`config.mk`:
```
export PLATFORM = asap7
export DESIGN_NAME = data_mem_arbiter_flat
export DESIGN_NICKNAME = d
export VERILOG_FILES = /design/src/rtl/data_mem_arbiter_if.sv /design/src/rtl/data_mem_arbiter.sv /design/src/flat_wrapper.sv
export SDC_FILE = /design/constraint.sdc
export NUM_CORES = 1
export LEC_CHECK = 0
export BUFFER_PORTS_ARGS = -buffer_cell BUFx3_ASAP7_75t_R
export CORE_ASPECT_RATIO = 1.25
export CORE_MARGIN = 3
export CORE_UTILIZATION = 32
export CORNER = BC
export CTS_CLUSTER_SIZE = 16
export DETAILED_ROUTE_END_ITERATION = 8
export GPL_TIMING_DRIVEN = 0
export MAX_ROUTING_LAYER = M5
export PLACE_DENSITY = 0.87
export SYNTH_ARGS = -nofsm -noshare
export SYNTH_HDL_FRONTEND = slang
export SYNTH_SLANG_ARGS = --single-unit
```
`constraint.sdc`:
```
# times in ps, capacitances in fF
create_clock -name clk -period 200 [get_ports clk]
set_input_delay 40 -clock clk [delete_from_list [all_inputs] [get_ports clk]]
set_output_delay 40 -clock clk [all_outputs]
set_load 0.5 [all_outputs]
```
`src/rtl/data_mem_arbiter_if.sv`:
```
// ----------------------------------------------------------------------------
// data_mem_arbiter_if
//
// Bundles every bus signal around the data memory arbiter: the CPU request
// bundle, the DMA/loader request bundle and the command/return lines to the
// single data_memory instance.
//
// Modports:
//   slave  - the arbiter: takes both request bundles and mem_data_out,
//            drives grants, stall, read returns and the memory command.
//   master - the surrounding system (requesters plus data_memory), the
//            mirror image of slave.
//
// Signals:
//   cpu_req/cpu_we/cpu_addr/cpu_wdata   CPU request bundle
//   cpu_gnt/cpu_stall                   CPU grant and stall
//   cpu_rvalid/cpu_rdata                CPU read return
//   dma_req/dma_we/dma_addr/dma_wdata   DMA request bundle
//   dma_gnt                             DMA grant
//   dma_rvalid/dma_rdata                DMA read return
//   mem_read/mem_write/mem_addr/
//   mem_data_in                         command to data_memory
//   mem_data_out                        data_memory read data (one cycle later)
// ----------------------------------------------------------------------------
interface data_mem_arbiter_if #(
    parameter int ADDR_W = 6,
    parameter int DATA_W = 8
);
    logic              cpu_req;
    logic              cpu_we;
    logic [ADDR_W-1:0] cpu_addr;
    logic [DATA_W-1:0] cpu_wdata;
    logic              cpu_gnt;
    logic              cpu_stall;
    logic              cpu_rvalid;
    logic [DATA_W-1:0] cpu_rdata;

    logic              dma_req;
    logic              dma_we;
    logic [ADDR_W-1:0] dma_addr;
    logic [DATA_W-1:0] dma_wdata;
    logic              dma_gnt;
    logic              dma_rvalid;
    logic [DATA_W-1:0] dma_rdata;

    logic              mem_read;
    logic              mem_write;
    logic [ADDR_W-1:0] mem_addr;
    logic [DATA_W-1:0] mem_data_in;
    logic [DATA_W-1:0] mem_data_out;

    modport slave (
        input  cpu_req, cpu_we, cpu_addr, cpu_wdata,
        output cpu_gnt, cpu_stall, cpu_rvalid, cpu_rdata,
        input  dma_req, dma_we, dma_addr, dma_wdata,
        output dma_gnt, dma_rvalid, dma_rdata,
        output mem_read, mem_write, mem_addr, mem_data_in,
        input  mem_data_out
    );

    modport master (
        output cpu_req, cpu_we, cpu_addr, cpu_wdata,
        input  cpu_gnt, cpu_stall, cpu_rvalid, cpu_rdata,
        output dma_req, dma_we, dma_addr, dma_wdata,
        input  dma_gnt, dma_rvalid, dma_rdata,
        input  mem_read, mem_write, mem_addr, mem_data_in,
        output mem_data_out
    );
endinterface

```
`src/rtl/data_mem_arbiter.sv`:
```
// ----------------------------------------------------------------------------
// data_mem_arbiter
//
// Shares one data_memory between the CPU load/store path and a DMA/loader
// port. One access is granted per cycle. The CPU normally wins contention,
// but once the DMA port has been denied STARVE_LIMIT consecutive cycles it
// wins the next contended cycle. Read data coming back from the memory one
// cycle after the access is steered to the port that issued the read.
//
// Ports:
//   clk    - system clock, all state changes on the rising edge
//   reset  - asynchronous, active-high reset
//   bus    - data_mem_arbiter_if.slave (request bundles, grants, stall,
//            read returns and the memory command/return lines)
//
// Parameters:
//   ADDR_W       - memory address width
//   DATA_W       - memory data width
//   STARVE_LIMIT - denied DMA cycles before DMA wins contention (1..15)
// ----------------------------------------------------------------------------
module data_mem_arbiter #(
    parameter int ADDR_W       = 6,
    parameter int DATA_W       = 8,
    parameter int STARVE_LIMIT = 4
) (
    input  logic                  clk,
    input  logic                  reset,
    data_mem_arbiter_if.slave     bus
);

    localparam logic [3:0] STARVE_MAX = 4'd15;
    localparam logic [3:0] LIMIT      = 4'(STARVE_LIMIT);

    typedef enum logic [1:0] {
        OWNER_NONE = 2'd0,
        OWNER_CPU  = 2'd1,
        OWNER_DMA  = 2'd2
    } owner_t;

    owner_t            rd_owner;
    owner_t            rd_owner_next;
    logic [3:0]        starve_cnt;
    logic [3:0]        starve_next;
    logic              cpu_win;
    logic              dma_win;
    logic              sel_we;
    logic [ADDR_W-1:0] sel_addr;
    logic [DATA_W-1:0] sel_wdata;

    // Grant selection: a lone requester always wins; under contention the
    // CPU wins unless the DMA port has waited long enough.
    always_comb begin
        cpu_win = 1'b0;
        dma_win = 1'b0;
        if (bus.cpu_req && bus.dma_req) begin
            if (starve_cnt >= LIMIT) begin
                dma_win = 1'b1;
            end else begin
                cpu_win = 1'b1;
            end
        end else if (bus.cpu_req) begin
            cpu_win = 1'b1;
        end else if (bus.dma_req) begin
            dma_win = 1'b1;
        end
    end

    assign bus.cpu_gnt   = cpu_win;
    assign bus.dma_gnt   = dma_win;
    assign bus.cpu_stall = bus.cpu_req & ~cpu_win;

    // Forward the winning port's command to the memory; with no winner
    // the memory sees an all-zero, inactive command.
    always_comb begin
        sel_we    = 1'b0;
        sel_addr  = '0;
        sel_wdata = '0;
        if (cpu_win) begin
            sel_we    = bus.cpu_we;
            sel_addr  = bus.cpu_addr;
            sel_wdata = bus.cpu_wdata;
        end else if (dma_win) begin
            sel_we    = bus.dma_we;
            sel_addr  = bus.dma_addr;
            sel_wdata = bus.dma_wdata;
        end
    end

    assign bus.mem_write   = (cpu_win | dma_win) & sel_we;
    assign bus.mem_read    = (cpu_win | dma_win) & ~sel_we;
    assign bus.mem_addr    = sel_addr;
    assign bus.mem_data_in = sel_wdata;

    // The starvation counter only counts an unbroken run of denied DMA
    // requests; a grant or a withdrawn request starts the run over.
    always_comb begin
        starve_next = starve_cnt;
        if (!bus.dma_req || dma_win) begin
            starve_next = 4'd0;
        end else if (starve_cnt != STARVE_MAX) begin
            starve_next = starve_cnt + 4'd1;
        end
    end

    always_ff @(posedge clk or posedge reset) begin
        if (reset) begin
            starve_cnt <= 4'd0;
        end else begin
            starve_cnt <= starve_next;
        end
    end

    // Remember who issued this cycle's read so the memory's registered
    // data can be steered back next cycle. Writes and idle cycles leave
    // nothing to return.
    always_comb begin
        rd_owner_next = OWNER_NONE;
        if (cpu_win && !bus.cpu_we) begin
            rd_owner_next = OWNER_CPU;
        end else if (dma_win && !bus.dma_we) begin
            rd_owner_next = OWNER_DMA;
        end
    end

    always_ff @(posedge clk or posedge reset) begin
        if (reset) begin
            rd_owner <= OWNER_NONE;
        end else begin
            rd_owner <= rd_owner_next;
        end
    end

    // Read returns are gated by the registered owner so a non-owning port
    // always sees zero data, and reset drops any return in flight at once.
    always_comb begin
        bus.cpu_rvalid = 1'b0;
        bus.cpu_rdata  = '0;
        bus.dma_rvalid = 1'b0;
        bus.dma_rdata  = '0;
        if (rd_owner == OWNER_CPU) begin
            bus.cpu_rvalid = 1'b1;
            bus.cpu_rdata  = bus.mem_data_out;
        end else if (rd_owner == OWNER_DMA) begin
            bus.dma_rvalid = 1'b1;
            bus.dma_rdata  = bus.mem_data_out;
        end
    end

endmodule
```
`src/flat_wrapper.sv`:
```
// flat-port wrapper written by rule: the top's interface ports become plain ports
module data_mem_arbiter_flat 
#(
    parameter int ADDR_W       = 6,
    parameter int DATA_W       = 8,
    parameter int STARVE_LIMIT = 4
)
  (clk, reset, bus_cpu_req, bus_cpu_we, bus_cpu_addr, bus_cpu_wdata, bus_cpu_gnt, bus_cpu_stall, bus_cpu_rvalid, bus_cpu_rdata, bus_dma_req, bus_dma_we, bus_dma_addr, bus_dma_wdata, bus_dma_gnt, bus_dma_rvalid, bus_dma_rdata, bus_mem_read, bus_mem_write, bus_mem_addr, bus_mem_data_in, bus_mem_data_out);
  data_mem_arbiter_if #(.ADDR_W(ADDR_W), .DATA_W(DATA_W)) bus_i ();
  input  logic clk;
  input  logic reset;
  input wire logic [$bits(bus_i.cpu_req)-1:0] bus_cpu_req;
  input wire logic [$bits(bus_i.cpu_we)-1:0] bus_cpu_we;
  input wire logic [$bits(bus_i.cpu_addr)-1:0] bus_cpu_addr;
  input wire logic [$bits(bus_i.cpu_wdata)-1:0] bus_cpu_wdata;
  output wire logic [$bits(bus_i.cpu_gnt)-1:0] bus_cpu_gnt;
  output wire logic [$bits(bus_i.cpu_stall)-1:0] bus_cpu_stall;
  output wire logic [$bits(bus_i.cpu_rvalid)-1:0] bus_cpu_rvalid;
  output wire logic [$bits(bus_i.cpu_rdata)-1:0] bus_cpu_rdata;
  input wire logic [$bits(bus_i.dma_req)-1:0] bus_dma_req;
  input wire logic [$bits(bus_i.dma_we)-1:0] bus_dma_we;
  input wire logic [$bits(bus_i.dma_addr)-1:0] bus_dma_addr;
  input wire logic [$bits(bus_i.dma_wdata)-1:0] bus_dma_wdata;
  output wire logic [$bits(bus_i.dma_gnt)-1:0] bus_dma_gnt;
  output wire logic [$bits(bus_i.dma_rvalid)-1:0] bus_dma_rvalid;
  output wire logic [$bits(bus_i.dma_rdata)-1:0] bus_dma_rdata;
  output wire logic [$bits(bus_i.mem_read)-1:0] bus_mem_read;
  output wire logic [$bits(bus_i.mem_write)-1:0] bus_mem_write;
  output wire logic [$bits(bus_i.mem_addr)-1:0] bus_mem_addr;
  output wire logic [$bits(bus_i.mem_data_in)-1:0] bus_mem_data_in;
  input wire logic [$bits(bus_i.mem_data_out)-1:0] bus_mem_data_out;
  assign bus_i.cpu_req = bus_cpu_req;
  assign bus_i.cpu_we = bus_cpu_we;
  assign bus_i.cpu_addr = bus_cpu_addr;
  assign bus_i.cpu_wdata = bus_cpu_wdata;
  assign bus_cpu_gnt = bus_i.cpu_gnt;
  assign bus_cpu_stall = bus_i.cpu_stall;
  assign bus_cpu_rvalid = bus_i.cpu_rvalid;
  assign bus_cpu_rdata = bus_i.cpu_rdata;
  assign bus_i.dma_req = bus_dma_req;
  assign bus_i.dma_we = bus_dma_we;
  assign bus_i.dma_addr = bus_dma_addr;
  assign bus_i.dma_wdata = bus_dma_wdata;
  assign bus_dma_gnt = bus_i.dma_gnt;
  assign bus_dma_rvalid = bus_i.dma_rvalid;
  assign bus_dma_rdata = bus_i.dma_rdata;
  assign bus_mem_read = bus_i.mem_read;
  assign bus_mem_write = bus_i.mem_write;
  assign bus_mem_addr = bus_i.mem_addr;
  assign bus_mem_data_in = bus_i.mem_data_in;
  assign bus_i.mem_data_out = bus_mem_data_out;
  data_mem_arbiter #(.ADDR_W(ADDR_W), .DATA_W(DATA_W), .STARVE_LIMIT(STARVE_LIMIT)) u_core (.clk(clk), .reset(reset), .bus(bus_i));
endmodule
```
# --- After elaboration in Yosys (flattened, before gate mapping) ---
# Cells that the tools add are included.
op_classes:
  n_addsub: 1
  order_cmp: 1
  reduce_logical: 8
  n_bitwise: 6
  eq_ne: 3
  n_mux: 23
ops:
  columns: ["cell", "count"]
  rows:
  - ["2-to-1 mux 8 bit", 5]
  - ["2-to-1 mux 1 bit", 12]
  - ["2-to-1 mux 6 bit", 2]
  - ["2-to-1 mux 4 bit", 2]
  - ["adder 4 x 1 -> 4 bit (second input constant)", 1]
  - ["greater-or-equal comparator 4 x 3 -> 1 bit (second input constant)", 1]
  - ["2-to-1 mux 2 bit", 2]
  - ["inequality test 4 bit (second input constant)", 1]
  - ["AND 1 bit", 3]
  - ["logical AND 1 bit", 3]
  - ["zero test 1 bit", 3]
  - ["equality test 2 x 1 -> 1 bit (second input constant)", 1]
  - ["equality test 2 bit (second input constant)", 1]
  - ["NOT 1 bit", 2]
  - ["nonzero test 2 bit", 1]
  - ["logical OR 1 bit", 1]
  - ["OR 1 bit", 1]
word_totals:
  wordCells: 44
  input_bits: 42
  out_inout_bits: 37
  ff_bits: 6

# --- Longest topological paths before layout ---
logic_depth:
  depth_word: 7
  depth_mapped: 4
  mapped_depth_nobuf: 3

# --- Worst setup path after synthesis ---
# No wires, ideal clock.
synth_path:
  path_kind: "reg2out"
  from: "reg u_core.starve_cnt[2]"
  to: "out bus_mem_addr[3]"
  path_stages_with_launch: 4
  path_buffers: 1
  t_arrival_ps: 118.8
  required_ps: 160.0
  slack_ps: 41.2
  cell_sequence: "DFFASRHQNx1 -> NAND2x1 -> BUFx2 -> AO32x1"
synth_between:
  elab_chain_len: 5
synth_lines:
  columns: ["item", "line_no", "text"]
  rows:
  - ["start, declared", "data_mem_arbiter.sv:42", "logic [3:0] starve_cnt;"]
  - ["start signal, assigned", "data_mem_arbiter.sv:109", "starve_cnt <= starve_next;"]
  - ["greater-or-equal comparator 4 x 3 -> 1 bit (*)", "data_mem_arbiter.sv:56", "if (starve_cnt >= LIMIT) begin"]
  - ["2-to-1 mux 1 bit", "data_mem_arbiter.sv:56", null]
  - ["2-to-1 mux 1 bit", "data_mem_arbiter.sv:55", "if (bus.cpu_req && bus.dma_req) begin"]
  - ["2-to-1 mux 6 bit", "data_mem_arbiter.sv:82", "end else if (dma_win) begin"]
  - ["2-to-1 mux 6 bit (*)", "data_mem_arbiter.sv:78", "if (cpu_win) begin"]
  - ["end, declared", "flat_wrapper.sv:29", "output wire logic [$bits(bus_i.mem_addr)-1:0] bus_mem_addr;"]
# Every way passes the cells marked *; elsewhere a longest branch is shown, timed or not.

# --- Worst setup path after layout ---
layout_path:
  from: "reg u_core.starve_cnt[2]"
  to: "out bus_mem_write"
layout_between:
  elab_chain_len: 6
layout_lines:
  columns: ["item", "line_no", "text"]
  rows:
  - ["greater-or-equal comparator 4 x 3 -> 1 bit (*)", "data_mem_arbiter.sv:56", null]
  - ["2-to-1 mux 1 bit", "data_mem_arbiter.sv:56", null]
  - ["2-to-1 mux 1 bit", "data_mem_arbiter.sv:55", null]
  - ["2-to-1 mux 1 bit", "data_mem_arbiter.sv:82", null]
  - ["2-to-1 mux 1 bit", "data_mem_arbiter.sv:78", null]
  - ["AND 1 bit (*)", "data_mem_arbiter.sv:89", "assign bus.mem_write = (cpu_win | dma_win) & sel_we;"]
  - ["end, declared", "flat_wrapper.sv:28", "output wire logic [$bits(bus_i.mem_write)-1:0] bus_mem_write;"]
# Marked as above.

==> results.json <==
{
  "status": "complete, but fails checks",
  "violations": "negative setup slack",
  "p_per_area_nw_per_um2": 9270,
  "die_h_um": 11.3,
  "ant_nets": 0,
  "drive_gt1_share_pct": 64.5,
  "worstReg2RegEnd": "u_core.rd_owner[0]$_DFF_PP0_",
  "finalHoldViolCount": 0,
  "wl_um": 471,
  "worst_slack_ps": -3.41,
  "tns_ps": -44.2,
  "cap_violations": 0,
  "ioPinCount": 79,
  "placed_area_um2": 15.3,
  "fillers": 106,
  "clkPwrFrac_pct": 27.3,
  "cp_max_fo": 5,
  "p_int_uw": 106,
  "synthDistinctLibCells": 14,
  "period_share_pct": 102,
  "fin_nets": 198,
  "grt_pass1_vias": 1021,
  "cts_made_buffers": 3,
  "avgViaCountPerCell": 5.69,
  "track_usage_pct": 6.19,
  "synthCells": 64,
  "cp-start-kind": "flip-flop",
  "grt_first_pass_wirelength_um": 656,
  "post-route-drc-count": 0,
  "fin_skew_ps": 0.844,
  "worstMarginPinSlew_ps": 44.8,
  "clock_path_buffers": 2,
  "cts_tree": "built",
  "synth_xor_area_share_pct": 2.21,
  "slew_viol_final": 0,
  "cts-root-buf": "BUFx2",
  "drtIter0Drc": 54,
  "cts.clk_slew.worst_paths_ps": 9,
  "dieArea_um2": 116,
  "placed_cells": 182,
  "synth-compound-area-share_pct": 26.7,
  "min_period_ps": 203,
  "leakage_nw": 10.1,
  "wire_per_inst_um": 2.47,
  "slew_headroom_pct": 86.0,
  "vdd_drop_max_mv": 3.40,
  "cts_sinks": 5,
  "place_ws_ps": 15.8,
  "rsz0062_at_grt": "yes",
  "syn_avg_cell_area_um2": 0.113,
  "fin_util_pct": 79.3,
  "final_cell_mix": "BUFx3 (82), AND3x1 (18), AO32x1 (15)",
  "final_area_um2": 16.2,
  "power_frac_comb_pct": 55.2,
  "p_sw_uw": 44.4,
  "final_common_cell": "BUFx3",
  "worst_r2r_path_depth": 3,
  "wl_m3_um": 116,
  "wl_m2_um": 173,
  "hold_path.class": "in -> async",
  "endpoint_kind": "output pin",
  "synth-simple-area-share_pct": 33.1,
  "hpwlAfterDp_um": 429,
  "vias": 1087,
  "final_cells": 191,
  "ys_ff_latch": 5,
  "cts_hold_buf": 0,
  "num_rows": 18,
  "finalSetupViolations": 15,
  "htree_levels": 1,
  "finalWeightedCongestion": 0.574,
  "switching_share_pct": 29.5,
  "drtPass1Iterations": 3,
  "area.growth.synth_to_final_pct": 123,
  "m4_length_um": 178,
  "cp.required_ps": 160,
  "num_antenna_cells": 0,
  "worstPathArrival_ps": 163,
  "ys_seq_area_share_pct": 26.1,
  "grt_max_degree": 11,
  "regArea_um2": 1.90,
  "synth_warnings": 1,
  "start_util_pct": 35.5,
  "syn_area_um2": 7.26,
  "timing_worst_setup_path_type": "reg -> out",
  "max_freq_ghz": 4.92,
  "port_buffers": 78,
  "dieWidth_um": 10.3,
  "p_seq_share_pct": 17.5,
  "synth_comb_area_leader": "simple AND/OR/NAND/NOR gates",
  "multi_input_area_um2": 4.56,
  "whs_ps": 16.0,
  "regToRegStartpoint": "u_core.starve_cnt[2]$_DFF_PP0_",
  "gr-total-overflow": 0,
  "p_total_uw": 150,
  "synth-adder-area-share_pct": 0,
  "core_um2": 20.5,
  "rrSetupSlack_ps": 70,
  "clk_latency_ps": 26
}
cell usage after synthesis (all sizes together):
cell type  instances  area, µm²
OA21               1      0.102
XOR2               1      0.160
DFFASRHQN          5       1.90
BUF                6      0.510
AO32              15       1.75
TIEHI              1     0.0437
AO21               1     0.0875
NOR2               1     0.0875
AND4               3      0.306
AND3              18       1.57
INV                7      0.306
NAND2              1     0.0875
AND2               4      0.350
repair_timing:
| action | CTS | global route |
|---|---|---|
| setup endpoints to repair | 11 | 16 |
| resized for setup | 2 | 2 |
| endpoints found under the hold margin | 0 | 0 |
| setup buffers | 3 | 1 |
| cloned | 0 | 1 |
| pin swaps | 1 | 1 |
power groups by stage:
stage / sequential [mW] / combinational, mW / clock (mW)
detailed placement: 0.0267 / 0.0796 / 0
floorplan: 0.0266 / 0.0276 / 0
CTS: 0.0263 / 0.0821 / 0.0411
global placement: 0.0267 / 0.0787 / 0
global route: 0.0264 / 0.0872 / 0.0428
finish: 0.0263 / 0.0831 / 0.0412
flip-flops by register name, summed over array words and instances (netlist names):
name               cells
u_core.rd_owner        2
u_core.starve_cnt      3
worst max-delay path by stage:
stage,slack [ps],cells after the start,startpoint,to
floorplan,41,3,u_core.starve_cnt[2]$_DFF_PP0_,bus_mem_addr[3]
detailed placement,16,4,u_core.starve_cnt[2]$_DFF_PP0_,bus_mem_addr[3]
finish,-3,4,u_core.starve_cnt[2]$_DFF_PP0_,bus_mem_write
global placement,19,4,u_core.starve_cnt[2]$_DFF_PP0_,bus_mem_data_in[4]
CTS,-3,4,u_core.starve_cnt[2]$_DFF_PP0_,bus_mem_data_in[3]
global route,-8,4,u_core.starve_cnt[2]$_DFF_PP0_,bus_mem_data_in[3]
logic make-up after synthesis:
family | count (synthesis)
other | 1
DFF | 5
AOI/OAI and AO/OA | 17
xor gates and xnor gates | 1
buffers and inverters | 13
and+or+nand+nor | 27
final cells by class:
class                   instances  share of cell area [%]
tie cells                       5                    1.35
inverters                       7                    1.89
clock buffers                   4                    1.80
well taps                      36                    6.47
repair buffers                 83                    45.5
plain buffers                   6                    3.23
multi-input cells              45                    28.1
flip-flops and latches          5                    11.7
metal layers:
layer	GRT usage, %	vias to the layer above	part of all wire [%]
M7	-	-	0
M6	-	0	0
M5	0.423	0	0.42
M4	9.45	12	38
M3	4.92	123	25
M2	9.47	527	37
M1	-	425	-
worst max-delay path, cell delays in order (launching register included):
cell         delay (ps)
DFFASRHQNx1          55
OA21x2               30
BUFx6f               16
AO32x1               21
BUFx3                13
Note: power is estimated with default switching activity, not from simulation.
